$ cat src/rtl/fetch_ctrl.sv
// Instruction-fetch sequencer: pipelined imem requests, in-order response buffer, redirect/halt.
// Optional FETCH_PERF_EN adds saturating bubble and drop counters.
module fetch_ctrl #(
    parameter logic [31:0] RESET_ADDR = 32'h0000_0000,
    parameter int unsigned FIFO_DEPTH = 2
) (
    input  logic        i_clk,
    input  logic        i_rst,
    input  logic        i_redirect,
    input  logic [31:0] i_redirect_addr,
    input  logic        i_halt,
    output logic        o_imem_req,
    output logic [31:0] o_imem_addr,
    input  logic        i_imem_gnt,
    input  logic        i_imem_rvalid,
    input  logic [31:0] i_imem_rdata,
    output logic        o_inst_valid,
    output logic [31:0] o_inst,
    output logic [31:0] o_inst_pc,
    input  logic        i_inst_ready,
    output logic        o_idle
`ifdef FETCH_PERF_EN
    ,
    output logic [31:0] o_perf_bubbles,
    output logic [31:0] o_perf_drops
`endif
);

    localparam int unsigned PW = $clog2(FIFO_DEPTH);
    localparam int unsigned CW = $clog2(FIFO_DEPTH) + 1;
    localparam logic [CW:0] DepthC = (CW + 1)'(FIFO_DEPTH);

    typedef enum logic {StRun, StHalted} state_t;

    state_t          state_q, state_d;
    logic [31:0]     fetch_addr_q, fetch_addr_d;
    logic [CW-1:0]   outstanding_q, outstanding_d;
    logic [CW-1:0]   drop_cnt_q, drop_cnt_d;
    logic [CW-1:0]   fifo_cnt_q, fifo_cnt_d;
    logic [PW-1:0]   tag_wr_q, tag_wr_d, tag_rd_q, tag_rd_d;
    logic [PW-1:0]   fifo_wr_q, fifo_wr_d, fifo_rd_q, fifo_rd_d;
    logic [31:0]     tag_mem  [FIFO_DEPTH];
    logic [31:0]     inst_mem [FIFO_DEPTH];
    logic [31:0]     pc_mem   [FIFO_DEPTH];

    logic grant, accept, pop, credit, dropping;

    always_comb begin
        credit     = ({1'b0, outstanding_q} + {1'b0, fifo_cnt_q}) < DepthC;
        o_imem_req = ~i_rst & (state_q == StRun) & ~i_halt & ~i_redirect & credit;
        grant      = o_imem_req & i_imem_gnt;
        dropping   = (drop_cnt_q != '0);
        // Only live responses consume a tag; stale ones predate the flushed tag queue.
        accept     = i_imem_rvalid & ~dropping & ~i_redirect;
        pop        = o_inst_valid & i_inst_ready;
    end

    always_comb begin
        state_d       = state_q;
        fetch_addr_d  = fetch_addr_q;
        outstanding_d = outstanding_q + CW'(grant) - CW'(i_imem_rvalid);
        drop_cnt_d    = drop_cnt_q;
        fifo_cnt_d    = fifo_cnt_q + CW'(accept) - CW'(pop);
        tag_wr_d      = tag_wr_q + PW'(grant);
        tag_rd_d      = tag_rd_q + PW'(i_imem_rvalid & ~dropping);
        fifo_wr_d     = fifo_wr_q + PW'(accept);
        fifo_rd_d     = fifo_rd_q + PW'(pop);

        unique case (state_q)
            StRun:    if (i_halt && !grant) state_d = StHalted;
            StHalted: if (!i_halt) state_d = StRun;
            default:  state_d = StRun;
        endcase

        if (grant) fetch_addr_d = fetch_addr_q + 32'd4;
        if (i_imem_rvalid && dropping) drop_cnt_d = drop_cnt_q - 1'b1;

        if (i_redirect) begin
            fetch_addr_d = i_redirect_addr & ~32'h3;
            drop_cnt_d   = outstanding_q - CW'(i_imem_rvalid);
            fifo_cnt_d   = '0;
            tag_wr_d     = '0;
            tag_rd_d     = '0;
            fifo_wr_d    = '0;
            fifo_rd_d    = '0;
        end
    end

    always_ff @(posedge i_clk) begin
        if (i_rst) begin
            state_q       <= StRun;
            fetch_addr_q  <= RESET_ADDR & ~32'h3;
            outstanding_q <= '0;
            drop_cnt_q    <= '0;
            fifo_cnt_q    <= '0;
            tag_wr_q      <= '0;
            tag_rd_q      <= '0;
            fifo_wr_q     <= '0;
            fifo_rd_q     <= '0;
        end else begin
            state_q       <= state_d;
            fetch_addr_q  <= fetch_addr_d;
            outstanding_q <= outstanding_d;
            drop_cnt_q    <= drop_cnt_d;
            fifo_cnt_q    <= fifo_cnt_d;
            tag_wr_q      <= tag_wr_d;
            tag_rd_q      <= tag_rd_d;
            fifo_wr_q     <= fifo_wr_d;
            fifo_rd_q     <= fifo_rd_d;
        end
    end

    always_ff @(posedge i_clk) begin
        if (grant) tag_mem[tag_wr_q] <= fetch_addr_q;
        if (accept) begin
            inst_mem[fifo_wr_q] <= i_imem_rdata;
            pc_mem[fifo_wr_q]   <= tag_mem[tag_rd_q];
        end
    end

    assign o_imem_addr  = fetch_addr_q;
    assign o_inst_valid = (fifo_cnt_q != '0);
    assign o_inst       = inst_mem[fifo_rd_q];
    assign o_inst_pc    = pc_mem[fifo_rd_q];
    assign o_idle       = (state_q == StHalted) & (outstanding_q == '0);

`ifdef FETCH_PERF_EN
    logic [32:0]   bubbles_sum, drops_sum;
    logic [CW-1:0] flushed;
    logic          discarded;

    always_comb begin
        flushed     = i_redirect ? (fifo_cnt_q - CW'(pop)) : '0;
        discarded   = i_imem_rvalid & (dropping | i_redirect);
        bubbles_sum = {1'b0, o_perf_bubbles}
                    + 33'((state_q == StRun) & ~i_halt & ~o_inst_valid);
        drops_sum   = {1'b0, o_perf_drops} + 33'(flushed) + 33'(discarded);
    end

    always_ff @(posedge i_clk) begin
        if (i_rst) begin
            o_perf_bubbles <= '0;
            o_perf_drops   <= '0;
        end else begin
            o_perf_bubbles <= bubbles_sum[32] ? 32'hFFFF_FFFF : bubbles_sum[31:0];
            o_perf_drops   <= drops_sum[32] ? 32'hFFFF_FFFF : drops_sum[31:0];
        end
    end
`endif

endmodule
$ cat config.mk
export PLATFORM = asap7
export DESIGN_NAME = fetch_ctrl
export DESIGN_NICKNAME = d
export VERILOG_FILES = /design/src/rtl/fetch_ctrl.sv
export SDC_FILE = /design/constraint.sdc
export NUM_CORES = 1
export LEC_CHECK = 0
export BUFFER_PORTS_ARGS = -buffer_cell BUFx2_ASAP7_75t_R
export CAP_MARGIN = 15
export CORE_MARGIN = 2
export CORE_UTILIZATION = 26
export CORNER = WC
export DETAILED_ROUTE_END_ITERATION = 8
export PLACE_DENSITY = 0.53
export SYNTH_ARGS = -nofsm -noshare
export SYNTH_HDL_FRONTEND = slang
export SYNTH_SLANG_ARGS = --single-unit
$ cat constraint.sdc
# times in ps, capacitances in fF
create_clock -name i_clk -period 1430 [get_ports i_clk]
set_input_delay 143 -clock i_clk [delete_from_list [all_inputs] [get_ports i_clk]]
set_output_delay 143 -clock i_clk [all_outputs]
set_load 0.5 [all_outputs]
---- Yosys cells after proc, flatten, opt, wreduce, memory -nomap -nowiden ----
Memories as Yosys holds them, arrays and structs flattened. A register that Yosys moved wholly into a read port is not among the register bits.
Index checks and enable logic that the tools add are counted.
storage, ports and cells
  bits of input ports ..................... 71
  word-level logic and storage cells ...... 63
  register bits ........................... 43
  memories ................................ 3
  memory bits (writable) .................. 192
memory list
  memory    words  bits a word  read ports  clocked after Yosys merged registers in  write ports  RTL line  source
  inst_mem  2      32           1           1                                        1            43        logic [31:0] inst_mem [FIFO_DEPTH];
  pc_mem    2      32           1           1                                        1            44        logic [31:0] pc_mem [FIFO_DEPTH];
  tag_mem   2      32           1           1                                        1            42        logic [31:0] tag_mem [FIFO_DEPTH];
operators by class
  bitwise logic cells ..................... 14
  reductions and logical operators ........ 9
  muxes and demuxes ....................... 14
  $lt $le $gt $ge ......................... 1
  $add $sub $neg .......................... 12
operators with widths
  kind                                                         number
  2-to-1 mux 32 bit                                            2
  adder 32 x 3 -> 32 bit (second input constant)               1
  bitwise AND 1 bit                                            9
  2-to-1 mux 1 bit                                             9
  nonzero test 2 bit                                           4
  subtractor 2 x 1 -> 2 bit                                    3
  NOT 1 bit                                                    5
  adder 1 bit                                                  4
  adder 2 x 1 -> 2 bit                                         2
  2-to-1 mux 2 bit                                             2
  adder 2 x 2 -> 3 bit                                         1
  less-than comparator 3 x 2 -> 1 bit (second input constant)  1
  logical AND 1 bit                                            2
  logical NOT 2 bit                                            1
  one-hot mux 1 bit (2 select lines)                           1
  OR reduction 2 bit                                           1
  subtractor 2 x 1 -> 2 bit (second input constant)            1
  logical NOT 1 bit                                            1

---- Longest topological paths before layout ----
Gate-level depths: netlist of run 1.
  word-level depth ........................ 10
  depth in mapped cells ................... 9
  mapped depth without buffers ............ 6

---- Worst setup path before layout of run 1 ----
No wires, ideal clock.
  kind .................................... input -> register
  start point ............................. input i_rst
  end point ............................... memory tag_mem[0][14]
  library setup time ...................... 28.4 ps
  stages on the path ...................... 8
  setup slack ............................. 911.1 ps
  buffers on the path ..................... 3
  arrival time ............................ 490.5 ps
  cell sequence ........................... BUFx6f > OR2x2 > OR5x1 > OR3x1 > BUFx3 > BUFx3 > NAND2x1 > OA21x2
between the ends
  word-level cells in the longest chain between the ends .. 8
ends and longest elaborated chain
  element                                 RTL line  source
  from (decl)                             8         input logic i_rst,
  NOT 1 bit                               50        o_imem_req = ~i_rst & (state_q == StRun) & ~i_halt & ~i_redirect & credit;
  bitwise AND 1 bit (4 in series)         50
  bitwise AND 1 bit                       51        grant = o_imem_req & i_imem_gnt;
  2-to-1 mux 1 bit                        114       if (grant) tag_mem[tag_wr_q] <= fetch_addr_q;
  2-to-1 mux 1 bit (not written as such)  114
  to (decl)                               42
No other way between the ends.

==> impl_metrics.toml, run 1 <==
[finish]
antenna_cells_inserted = 0
fillerInstances = 2695
multi_input_area_sq_um = 74.5
net_total_in_the_final_layout = 1404
final_core_util_pct = 29.2
area_growth_pct = 10.5
drive_gt1_share_pct = 37.4
layout.area.seq_sq_um = 65.7

[grt]
fraction_of_m4_tracks_used_by_global_routing_pct = 2.22
global_route_wire_length_before_repair_mm = 5.49
grtUsagem2_pct = 12.4
vias_in_the_first_global_route = 9414
grt_max_degree = 70
grt_util_all_layers_pct = 5.37
use_m3_pct = 10.1
grt.busiest_layer = "M2"
globalRoute.totalOverflow = 0

[place]
global_placement_routability_congestion = 0.550
place.port_buffers = 163
detailedPlacementHpwl_mm = 2.62

[pwr]
powerDensity_nw_per_um2 = 2670
combPwrFrac_pct = 25.1
power.switching_fraction_pct = 26.4
post-layout-total-power_mw = 0.456
seqPwrFrac_pct = 48.7
p_int_mw = 0.333
switchingPower_mw = 0.120
power.clock.fraction_pct = 26.2
worst_vdd_ir_uv = 742
power.static_leakage_nw = 2050

[synth]
synth.ff_latch_count = 225
syn-cell-area_sq_um = 154
ys_seq_area_share_pct = 42.5
netlist_instances = 1237
post_synth.cell_area_avg_sq_um = 0.125
synth_warnings = 1
synth.distinct_cells = 34

[floorplan]
std_cell_rows = 89
die_height_microns = 28.4
initial_core_util_pct = 26.5
ioPinCount = 170
die_area_sq_um = 805
die_width_microns = 28.4
coreArea_sq_um = 584

[clock_tree]
post-cts-setup-buffers = 0
htree_num_levels = 1
tritoncts = "built"
clkLatencyLatePin_ps = 122
cts_resized = 0
cts_buffer_count = 16
cts.clk_slew.worst_paths_ps = 23
post_cts_hold_buffer_count = 0
cts_root_buf = "BUFx8_ASAP7_75t_R"
numClockSinks = 225
clock_tree.buffer_depth = 3

[timing]
tightest_slew_ps = 249
setup_violations = 0
finalCriticalPeriod_ps = 722
final_max_slew_viol_count = 0
fin_tns_setup_ps = 0
final_min_period_over_clock_period_pct = 50.5
max_clock_freq_mhz = 1390
holdWs_ps = 56.3
rsz0062_at_grt = "no"
slew_headroom_pct = 22.3
report.final.hold_viol_count = 0
timing.clock.skew_ps = 10.6

[setup_path]
worst_ep_arrival_time_ps = 579
worst-r2r-setup-slack_ps = 853
critical_path.endpoint_type = "output pin"
critical_path.reg2reg.endpoint = "fifo_wr_q"
setup.worst_path.class = "register to output pin"
startpoint_type_of_the_worst_setup_path = "register"
critPathLaunch = "fifo_rd_q"
data_required_time_of_the_worst_path_ps = 1287
worstReg2RegStart = "drop_cnt_q[0]"
reg2regPathDepth = 5
worst-path-max-fanout = 69
worstSetupEndpoint = "o_inst[21]"

[drt]
antenna_violating_nets_post_route = 0
route.vias.total = 10300
drt-pass1-iter-count = 4
detailedRoute.firstIterationViolations = 181
wl_per_cell_microns = 2.42
wl_mm = 3.67
drcViolationCount = 0
route.detailed.vias_per_inst = 6.79

[job]
timing.max_cap.violations = 0

[worst_hold_path]
timing.hold.worst.class = "input pin to register"

[status]
result_of_the_run = "finished clean"
cell usage after synthesis:
cell                  number  area (sq um)
OR3x1_ASAP7_75t_R         17          1.49
AND2x2_ASAP7_75t_R        73          6.39
AND3x1_ASAP7_75t_R        21          1.84
NOR2x1_ASAP7_75t_R        57          4.99
AO32x1_ASAP7_75t_R        12          1.40
BUFx3_ASAP7_75t_R         18          1.57
OR5x1_ASAP7_75t_R          6         0.700
XNOR2x1_ASAP7_75t_R        1         0.175
BUFx6f_ASAP7_75t_R         7          1.02
BUFx2_ASAP7_75t_R         76          5.54
OA211x2_ASAP7_75t_R        2         0.233
NAND2x2_ASAP7_75t_R        1         0.146
OAI22x1_ASAP7_75t_R        1         0.146
AO221x1_ASAP7_75t_R        7          1.02
NOR3x1_ASAP7_75t_R         3         0.481
OA21x2_ASAP7_75t_R       198          20.2
OA31x2_ASAP7_75t_R         2         0.437
OAI21x1_ASAP7_75t_R        5         0.583
INVx4_ASAP7_75t_R          1        0.0875
AO21x1_ASAP7_75t_R       100          8.75
INVx1_ASAP7_75t_R        136          5.95
AOI211x1_ASAP7_75t_R       1         0.175
NAND2x1_ASAP7_75t_R      195          17.1
AND5x1_ASAP7_75t_R         2         0.233
AOI22x1_ASAP7_75t_R        7          1.02
DFFHQNx1_ASAP7_75t_R     225          65.6
OR4x1_ASAP7_75t_R         16          1.63
TIELOx1_ASAP7_75t_R        1        0.0437
AND4x1_ASAP7_75t_R         3         0.306
AO22x1_ASAP7_75t_R        13          1.71
AOI21x1_ASAP7_75t_R       10          1.17
BUFx4f_ASAP7_75t_R         1         0.117
OR2x2_ASAP7_75t_R         11         0.962
XNOR2x2_ASAP7_75t_R        8          1.28
routing by layer:
| layer | up-vias | share of wire [%] | routed length [microns] |
|---|---|---|---|
| M1 | 4189 | - | - |
| M2 | 5585 | 42 | 1550 |
| M3 | 414 | 44 | 1620 |
| M4 | 128 | 9.3 | 342 |
| M5 | 0 | 4.3 | 159 |
| M6 | 0 | 0 | 0 |
| M7 | - | 0 | 0 |
critical path, stage by stage (launching register included):
cell and delay [ps]:
DFFHQNx3_ASAP7_75t_R 174, BUFx5_ASAP7_75t_R 113, NAND2x1_ASAP7_75t_R 53, OA21x2_ASAP7_75t_R 40, BUFx2_ASAP7_75t_R 29
how the worst min path moves through the flow:
stage / start / endpoint / slack (ps) / depth (start not counted)
6_report: i_redirect_addr[17] / o_imem_addr[17] / 56 / 3
5_1_grt: i_imem_rdata[9] / inst_mem[0][9] / 47 / 2
4_1_cts: i_imem_rdata[27] / inst_mem[0][27] / 49 / 2
3_5_place_dp: pc_mem[1][13] / pc_mem[1][13] / 96 / 2
3_3_place_gp: pc_mem[1][3] / pc_mem[1][3] / 96 / 2
2_1_floorplan: o_imem_addr[6] / o_imem_addr[6] / 87 / 1
flip-flops by register name (all words and copies together) (netlist names):
name and count:
fifo_wr_q 1, pc_mem 60, fifo_rd_q 1, state_q 1
outstanding_q 2, tag_rd_q 1, inst_mem 64, tag_wr_q 1
o_imem_addr 30, drop_cnt_q 2, tag_mem 60, fifo_cnt_q 2
cell usage in the layout (no fill, tap or decap), types with 3 or more instances in the layout:
master and n:
AO22x1_ASAP7_75t_R 13, NOR3x1_ASAP7_75t_R 3, AND2x2_ASAP7_75t_R 73, BUFx2_ASAP7_75t_R 175, AOI21x1_ASAP7_75t_R 10, OA21x2_ASAP7_75t_R 198, BUFx16f_ASAP7_75t_R 14, AO221x1_ASAP7_75t_R 7
OR3x1_ASAP7_75t_R 17, OAI21x1_ASAP7_75t_R 5, OR4x1_ASAP7_75t_R 16, NAND2x1_ASAP7_75t_R 195, XNOR2x2_ASAP7_75t_R 8, AO21x1_ASAP7_75t_R 100, AND4x1_ASAP7_75t_R 3, OR2x2_ASAP7_75t_R 11
NOR2x1_ASAP7_75t_R 57, TIELOx1_ASAP7_75t_R 4, DFFHQNx1_ASAP7_75t_R 223, AO32x1_ASAP7_75t_R 12, BUFx8_ASAP7_75t_R 3, OR5x1_ASAP7_75t_R 6, AND3x1_ASAP7_75t_R 21, AOI22x1_ASAP7_75t_R 7
BUFx3_ASAP7_75t_R 3, INVx1_ASAP7_75t_R 136
layout make-up:
class / count / share of cell area [%]
tap: 178 / 3.04
inverter: 137 / 3.54
clock inverter: 5 / 0.273
multi-input combinational: 772 / 43.7
sequential: 225 / 38.5
timing repair buffer: 177 / 7.64
clock buffer: 22 / 3.26
tie: 4 / 0.103
metrics by stage:
step / std cells / instance area (sq um) / setup slack [ps]
final: 1520 / 171 / 708
after global routing: 1520 / 171 / 684
after CTS: 1520 / 171 / 717
after detailed placement: 1493 / 165 / 628
after global placement: 1493 / 165 / 631
after floorplan: 1240 / 155 / 911
power groups by stage:
| stage | clock network (mW) | registers, mW | logic (mW) |
|---|---|---|---|
| 3_3_place_gp | 0 | 0.226 | 0.115 |
| 5_1_grt | 0.127 | 0.224 | 0.123 |
| 6_report | 0.119 | 0.222 | 0.114 |
| 3_5_place_dp | 0 | 0.227 | 0.116 |
| 2_1_floorplan | 0 | 0.223 | 0.0912 |
| 4_1_cts | 0.122 | 0.222 | 0.117 |
cell families after synthesis:
kind of cell	Yosys count	share of synthesized area [%]
AOI/OAI and AO/OA	358	23.9
xor gates and xnor gates	9	0.944
buffers and inverters	239	9.25
DFF	225	42.5
other	1	0.0283
and+or+nand+nor	405	23.4
No activity file was read; power rests on OpenSTA's default activity.
==> inputs of run 2 (changes only) <==
- clock period: 1430 -> 720 ps (I/O delays scaled with it)
==> impl_metrics.toml, run 2 (same netlist as run 1, synthesis figures left out) <==
[status]
result_of_the_run = "finished clean"

[floorplan]
die_height_microns = 28.4
initial_core_util_pct = 26.5
ioPinCount = 170
die_width_microns = 28.4
coreArea_sq_um = 584
std_cell_rows = 89
die_area_sq_um = 805

[place]
global_placement_routability_congestion = 0.558
detailedPlacementHpwl_mm = 2.66
place.port_buffers = 163

[clock_tree]
tritoncts = "built"
cts_buffer_count = 16
cts_root_buf = "BUFx8_ASAP7_75t_R"
post-cts-setup-buffers = 0
clock_tree.buffer_depth = 3
cts.clk_slew.worst_paths_ps = 24
clkLatencyLatePin_ps = 125
numClockSinks = 225
htree_num_levels = 1

[timing]
final_min_period_over_clock_period_pct = 85.4
final_max_slew_viol_count = 0
rsz0062_at_grt = "no"
setup_violations = 0
finalCriticalPeriod_ps = 615
max_clock_freq_mhz = 1630
slew_headroom_pct = 17.8
timing.clock.skew_ps = 12.4
report.final.hold_viol_count = 0
fin_tns_setup_ps = 0
tightest_slew_ps = 263

[pwr]
worst_vdd_ir_uv = 1630
power.static_leakage_nw = 2120
powerDensity_nw_per_um2 = 5180
post-layout-total-power_mw = 0.911

[setup_path]
timing.critical_path.slowest_cell_delay_ps = 154
setup.worst_path.class = "register to output pin"
worst-path-max-fanout = 37
crit_path_top_delay_cell = "DFFHQNx3_ASAP7_75t_R"
startpoint_type_of_the_worst_setup_path = "register"
critical_path.endpoint_type = "output pin"
timing.critical_path.cells = "BUFx2, NAND2x1, OA21x2, BUFx2"
data_required_time_of_the_worst_path_ps = 648
reg2regPathDepth = 6
worst_ep_arrival_time_ps = 543
crit_top_cell = "BUFx2_ASAP7_75t_R"

[drt]
route.vias.total = 10400
drcViolationCount = 0
route.detailed.vias_per_inst = 6.59
drt-pass1-iter-count = 3
detailedRoute.firstIterationViolations = 157
wl_per_cell_microns = 2.32
wl_mm = 3.67
antenna_violating_nets_post_route = 0

[finish]
largest_register_ffs = 64
final_common_cell = "BUFx2_ASAP7_75t_R"
area_growth_pct = 13.8
antenna_cells_inserted = 0
reg_top3 = "inst_mem: 64 flops, pc_mem: 60 flops, tag_mem: 60 flops"
layout.area.seq_sq_um = 65.7
registers.top_by_ff_count = "inst_mem"
multi_input_area_sq_um = 74.5
net_total_in_the_final_layout = 1463
most-common-layout-cells = "BUFx2_ASAP7_75t_R, DFFHQNx1_ASAP7_75t_R, OA21x2_ASAP7_75t_R, NAND2x1_ASAP7_75t_R, INVx1_ASAP7_75t_R"
drive_gt1_share_pct = 40.0
fillerInstances = 2687

[grt]
globalRoute.totalOverflow = 0
vias_in_the_first_global_route = 9461
grt_max_degree = 58
global_route_wire_length_before_repair_mm = 5.49
grt_util_all_layers_pct = 5.36

[worst_hold_path]
min_path_cells = 3
timing.hold.worst.class = "input pin to register"

[job]
timing.max_cap.violations = 0
## run 2: timing repair
item,CTS,global route
hold endpoints to repair,49,3
hold buffers,52,3
endpoints found under the setup margin,0,0
resized for setup,0,0
## run 2: cell type report
cell class / instances / share of cell area [%]
Clock inverter: 8 / 0.821
Sequential cell: 225 / 37.3
Multi-Input combinational cell: 772 / 42.4
Tie cell: 4 / 0.0995
Inverter: 137 / 3.43
Tap cell: 178 / 2.95
Timing Repair Buffer: 236 / 9.94
Clock buffer: 19 / 3.02
## run 2: final timing paths
kind | start | to | slack, ps
worst max-delay path | fifo_rd_q | o_inst[20] | 105
worst min-delay path | i_imem_rdata[7] | inst_mem[0][7] | 6
worst max register to register | fifo_cnt_q[0] | tag_mem[1][26] | 174
worst min register to register | o_imem_addr[6] | o_imem_addr[6] | 95
## run 2: through the flow
| stage | area (sq um) | hold slack, ps | std cells | setup WS, ps | util (%) |
|---|---|---|---|---|---|
| floorplan | 155 | 81.1 | 1240 | 249 | - |
| global placement | 165 | 95.6 | 1497 | 169 | 28.3 |
| detailed placement | 165 | 96.1 | 1497 | 165 | 28.3 |
| CTS | 176 | 0.0444 | 1576 | 96.2 | 30.1 |
| global route | 176 | 0.0825 | 1579 | 74.5 | 30.1 |
| finish | 176 | 6.20 | 1579 | 105 | 30.1 |
## run 2: metal layers
metal | global-route usage (%) | routed length, microns
M7 | 0 | 0
M6 | 0 | 0
M5 | 1.28 | 144
M4 | 1.89 | 288
M3 | 10.1 | 1610
M2 | 12.9 | 1620
## run 2: where the power goes
| part | leakage (nW) | switching, mW | internal, mW | total [mW] |
|---|---|---|---|---|
| Clock | 129 | 0.113 | 0.127 | 0.241 |
| Combinational | 1330 | 0.0896 | 0.140 | 0.231 |
| Sequential | 656 | 0.0411 | 0.398 | 0.440 |
## run 2: worst max-delay path, delay by kind of cell, from the launching register on
kind | cells | cell delay (ps)
buf+inv | 2 | 151
flops | 1 | 154
simple gates | 1 | 52
compound gates | 1 | 41
==> inputs of run 3 (changes only) <==
- GPL_ROUTABILITY_DRIVEN: default -> 0
- clock period: 720 -> 600 ps (I/O delays scaled with it)
==> impl_metrics.toml, run 3 (same netlist as run 1, synthesis figures left out) <==
[pwr]
worst_vdd_ir_uv = 2100
powerDensity_nw_per_um2 = 6090
power.static_leakage_nw = 2200

[timing]
finalCriticalPeriod_ps = 552
final_max_slew_viol_count = 0
setup_violations = 0
report.final.hold_viol_count = 0
max_clock_freq_mhz = 1810
fin_tns_setup_ps = 0
tightest_slew_ps = 219
final_min_period_over_clock_period_pct = 92.0
rsz0062_at_grt = "no"
timing.clock.skew_ps = 14.3
slew_headroom_pct = 31.4

[clock_tree]
clkLatencyLatePin_ps = 126
cts_resized = 0
clock_tree.buffer_depth = 3
htree_num_levels = 1
cts.clk_slew.worst_paths_ps = 23
cts_buffer_count = 16
tritoncts = "built"
numClockSinks = 225
cts_root_buf = "BUFx8_ASAP7_75t_R"

[grt]
globalRoute.totalOverflow = 0
vias_in_the_first_global_route = 9965
global_route_wire_length_before_repair_mm = 5.61
grt_max_degree = 62
grt_util_all_layers_pct = 5.44

[setup_path]
worst-r2r-setup-slack_ps = 48
setup.worst_path.class = "register to register"
data_required_time_of_the_worst_path_ps = 697
critical_path.reg2reg.endpoint = "tag_mem[1][6]"
worst_ep_arrival_time_ps = 649
critical_path.endpoint_type = "register"
reg2regPathDepth = 6
startpoint_type_of_the_worst_setup_path = "register"
worst-path-max-fanout = 40
worstReg2RegStart = "fifo_cnt_q[0]"

[floorplan]
initial_core_util_pct = 26.5
coreArea_sq_um = 584
die_width_microns = 28.4
std_cell_rows = 89
ioPinCount = 170
die_height_microns = 28.4
die_area_sq_um = 805

[finish]
registers.top_by_ff_count = "inst_mem"
reg_top3 = "inst_mem: 64 flops, pc_mem: 60 flops, tag_mem: 60 flops"
most-common-layout-cells = "BUFx2_ASAP7_75t_R, DFFHQNx1_ASAP7_75t_R, OA21x2_ASAP7_75t_R, NAND2x1_ASAP7_75t_R, INVx1_ASAP7_75t_R"
antenna_cells_inserted = 0
stdcell_count = 1641
layout.area.seq_sq_um = 65.7
net_total_in_the_final_layout = 1524
area_growth_pct = 17.0
final_common_cell = "BUFx2_ASAP7_75t_R"
largest_register_ffs = 64
multi_input_area_sq_um = 74.5
final_core_util_pct = 30.9
drive_gt1_share_pct = 42.6
fillerInstances = 2708

[place]
placed_cells_incl_taps = 1507
place.port_buffers = 163
detailedPlacementHpwl_mm = 2.68

[worst_hold_path]
min_path_cells = 3
timing.hold.worst.class = "input pin to register"
min_from = "i_redirect_addr[2]"
worst_hold_path.endpoint = "o_imem_addr[2]"

[drt]
drt-pass1-iter-count = 3
wl_per_cell_microns = 2.28
route.detailed.vias_per_inst = 6.57
detailedRoute.firstIterationViolations = 186
antenna_violating_nets_post_route = 0
wl_mm = 3.73
route.vias.total = 10800
drcViolationCount = 0

[status]
result_of_the_run = "finished clean"

[job]
timing.max_cap.violations = 0
## run 3: changes by cell type in the layout (fill, tap and decap cells not counted), sizes merged
cell and change:
BUF +62
## run 3: layer usage
layer | routed length, microns | global-route usage, % | vias to the layer above | share of wire [%]
M1 | - | - | 4430 | -
M2 | 1570 | 12.4 | 5811 | 42
M3 | 1690 | 10.7 | 419 | 45
M4 | 310 | 2.03 | 120 | 8.3
M5 | 160 | 1.38 | 0 | 4.3
M6 | 0 | 0 | 0 | 0
M7 | 0 | 0 | - | 0
## run 3: power breakdown
| group | internal (mW) | switching (mW) | total (mW) | leakage, nW |
|---|---|---|---|---|
| clock | 0.152 | 0.139 | 0.291 | 130 |
| sequential | 0.477 | 0.0489 | 0.527 | 656 |
| combinational | 0.172 | 0.110 | 0.283 | 1410 |
## run 3: critical path: stages, from the launching register on
cell and delay (ps):
DFFHQNx1_ASAP7_75t_R 110, NOR2x1_ASAP7_75t_R 32, OR5x1_ASAP7_75t_R 105, INVx4_ASAP7_75t_R 49
AND3x1_ASAP7_75t_R 50, BUFx3_ASAP7_75t_R 99, OA21x2_ASAP7_75t_R 65
## run 3: repair_timing
item | 4_1_cts | 5_1_grt
setup buffers | 0 | 0
hold endpoints to repair | 92 | 2
hold buffers | 104 | 2
## run 3: worst max-delay path by stage
stage              startpoint  slack [ps]  depth (start not counted)         endpoint
5_1_grt             fifo_rd_q          26                          4       o_inst[22]
6_report        fifo_cnt_q[0]          48                          6    tag_mem[1][6]
2_1_floorplan  o_imem_addr[2]         129                          8  o_imem_addr[21]
3_5_place_dp    fifo_cnt_q[0]          58                          6    tag_mem[1][6]
4_1_cts             fifo_rd_q          43                          4    o_inst_pc[17]
3_3_place_gp    fifo_cnt_q[0]          62                          6   tag_mem[1][13]
## run 3: cell type report
type / instances / area share [%]
clock buffers: 20 / 2.90
clock inverters: 8 / 0.831
inverters: 137 / 3.34
multi-input cells: 772 / 41.2
flip-flops and latches: 225 / 36.3
well taps: 178 / 2.87
tie cells: 4 / 0.0968
repair buffers: 297 / 12.4
## run 3: stage by stage
step                      area [sq um]  worst slack, ps  hold slack (ps)  power (mW)
final                              181             48.2             6.57        1.10
after detailed placement           166             58.2             96.3       0.817
after global placement             166             62.0             96.3       0.814
after CTS                          181             43.0            0.205        1.11
after global routing               181             26.0            0.441        1.14
after floorplan                    155              129             69.1       0.747
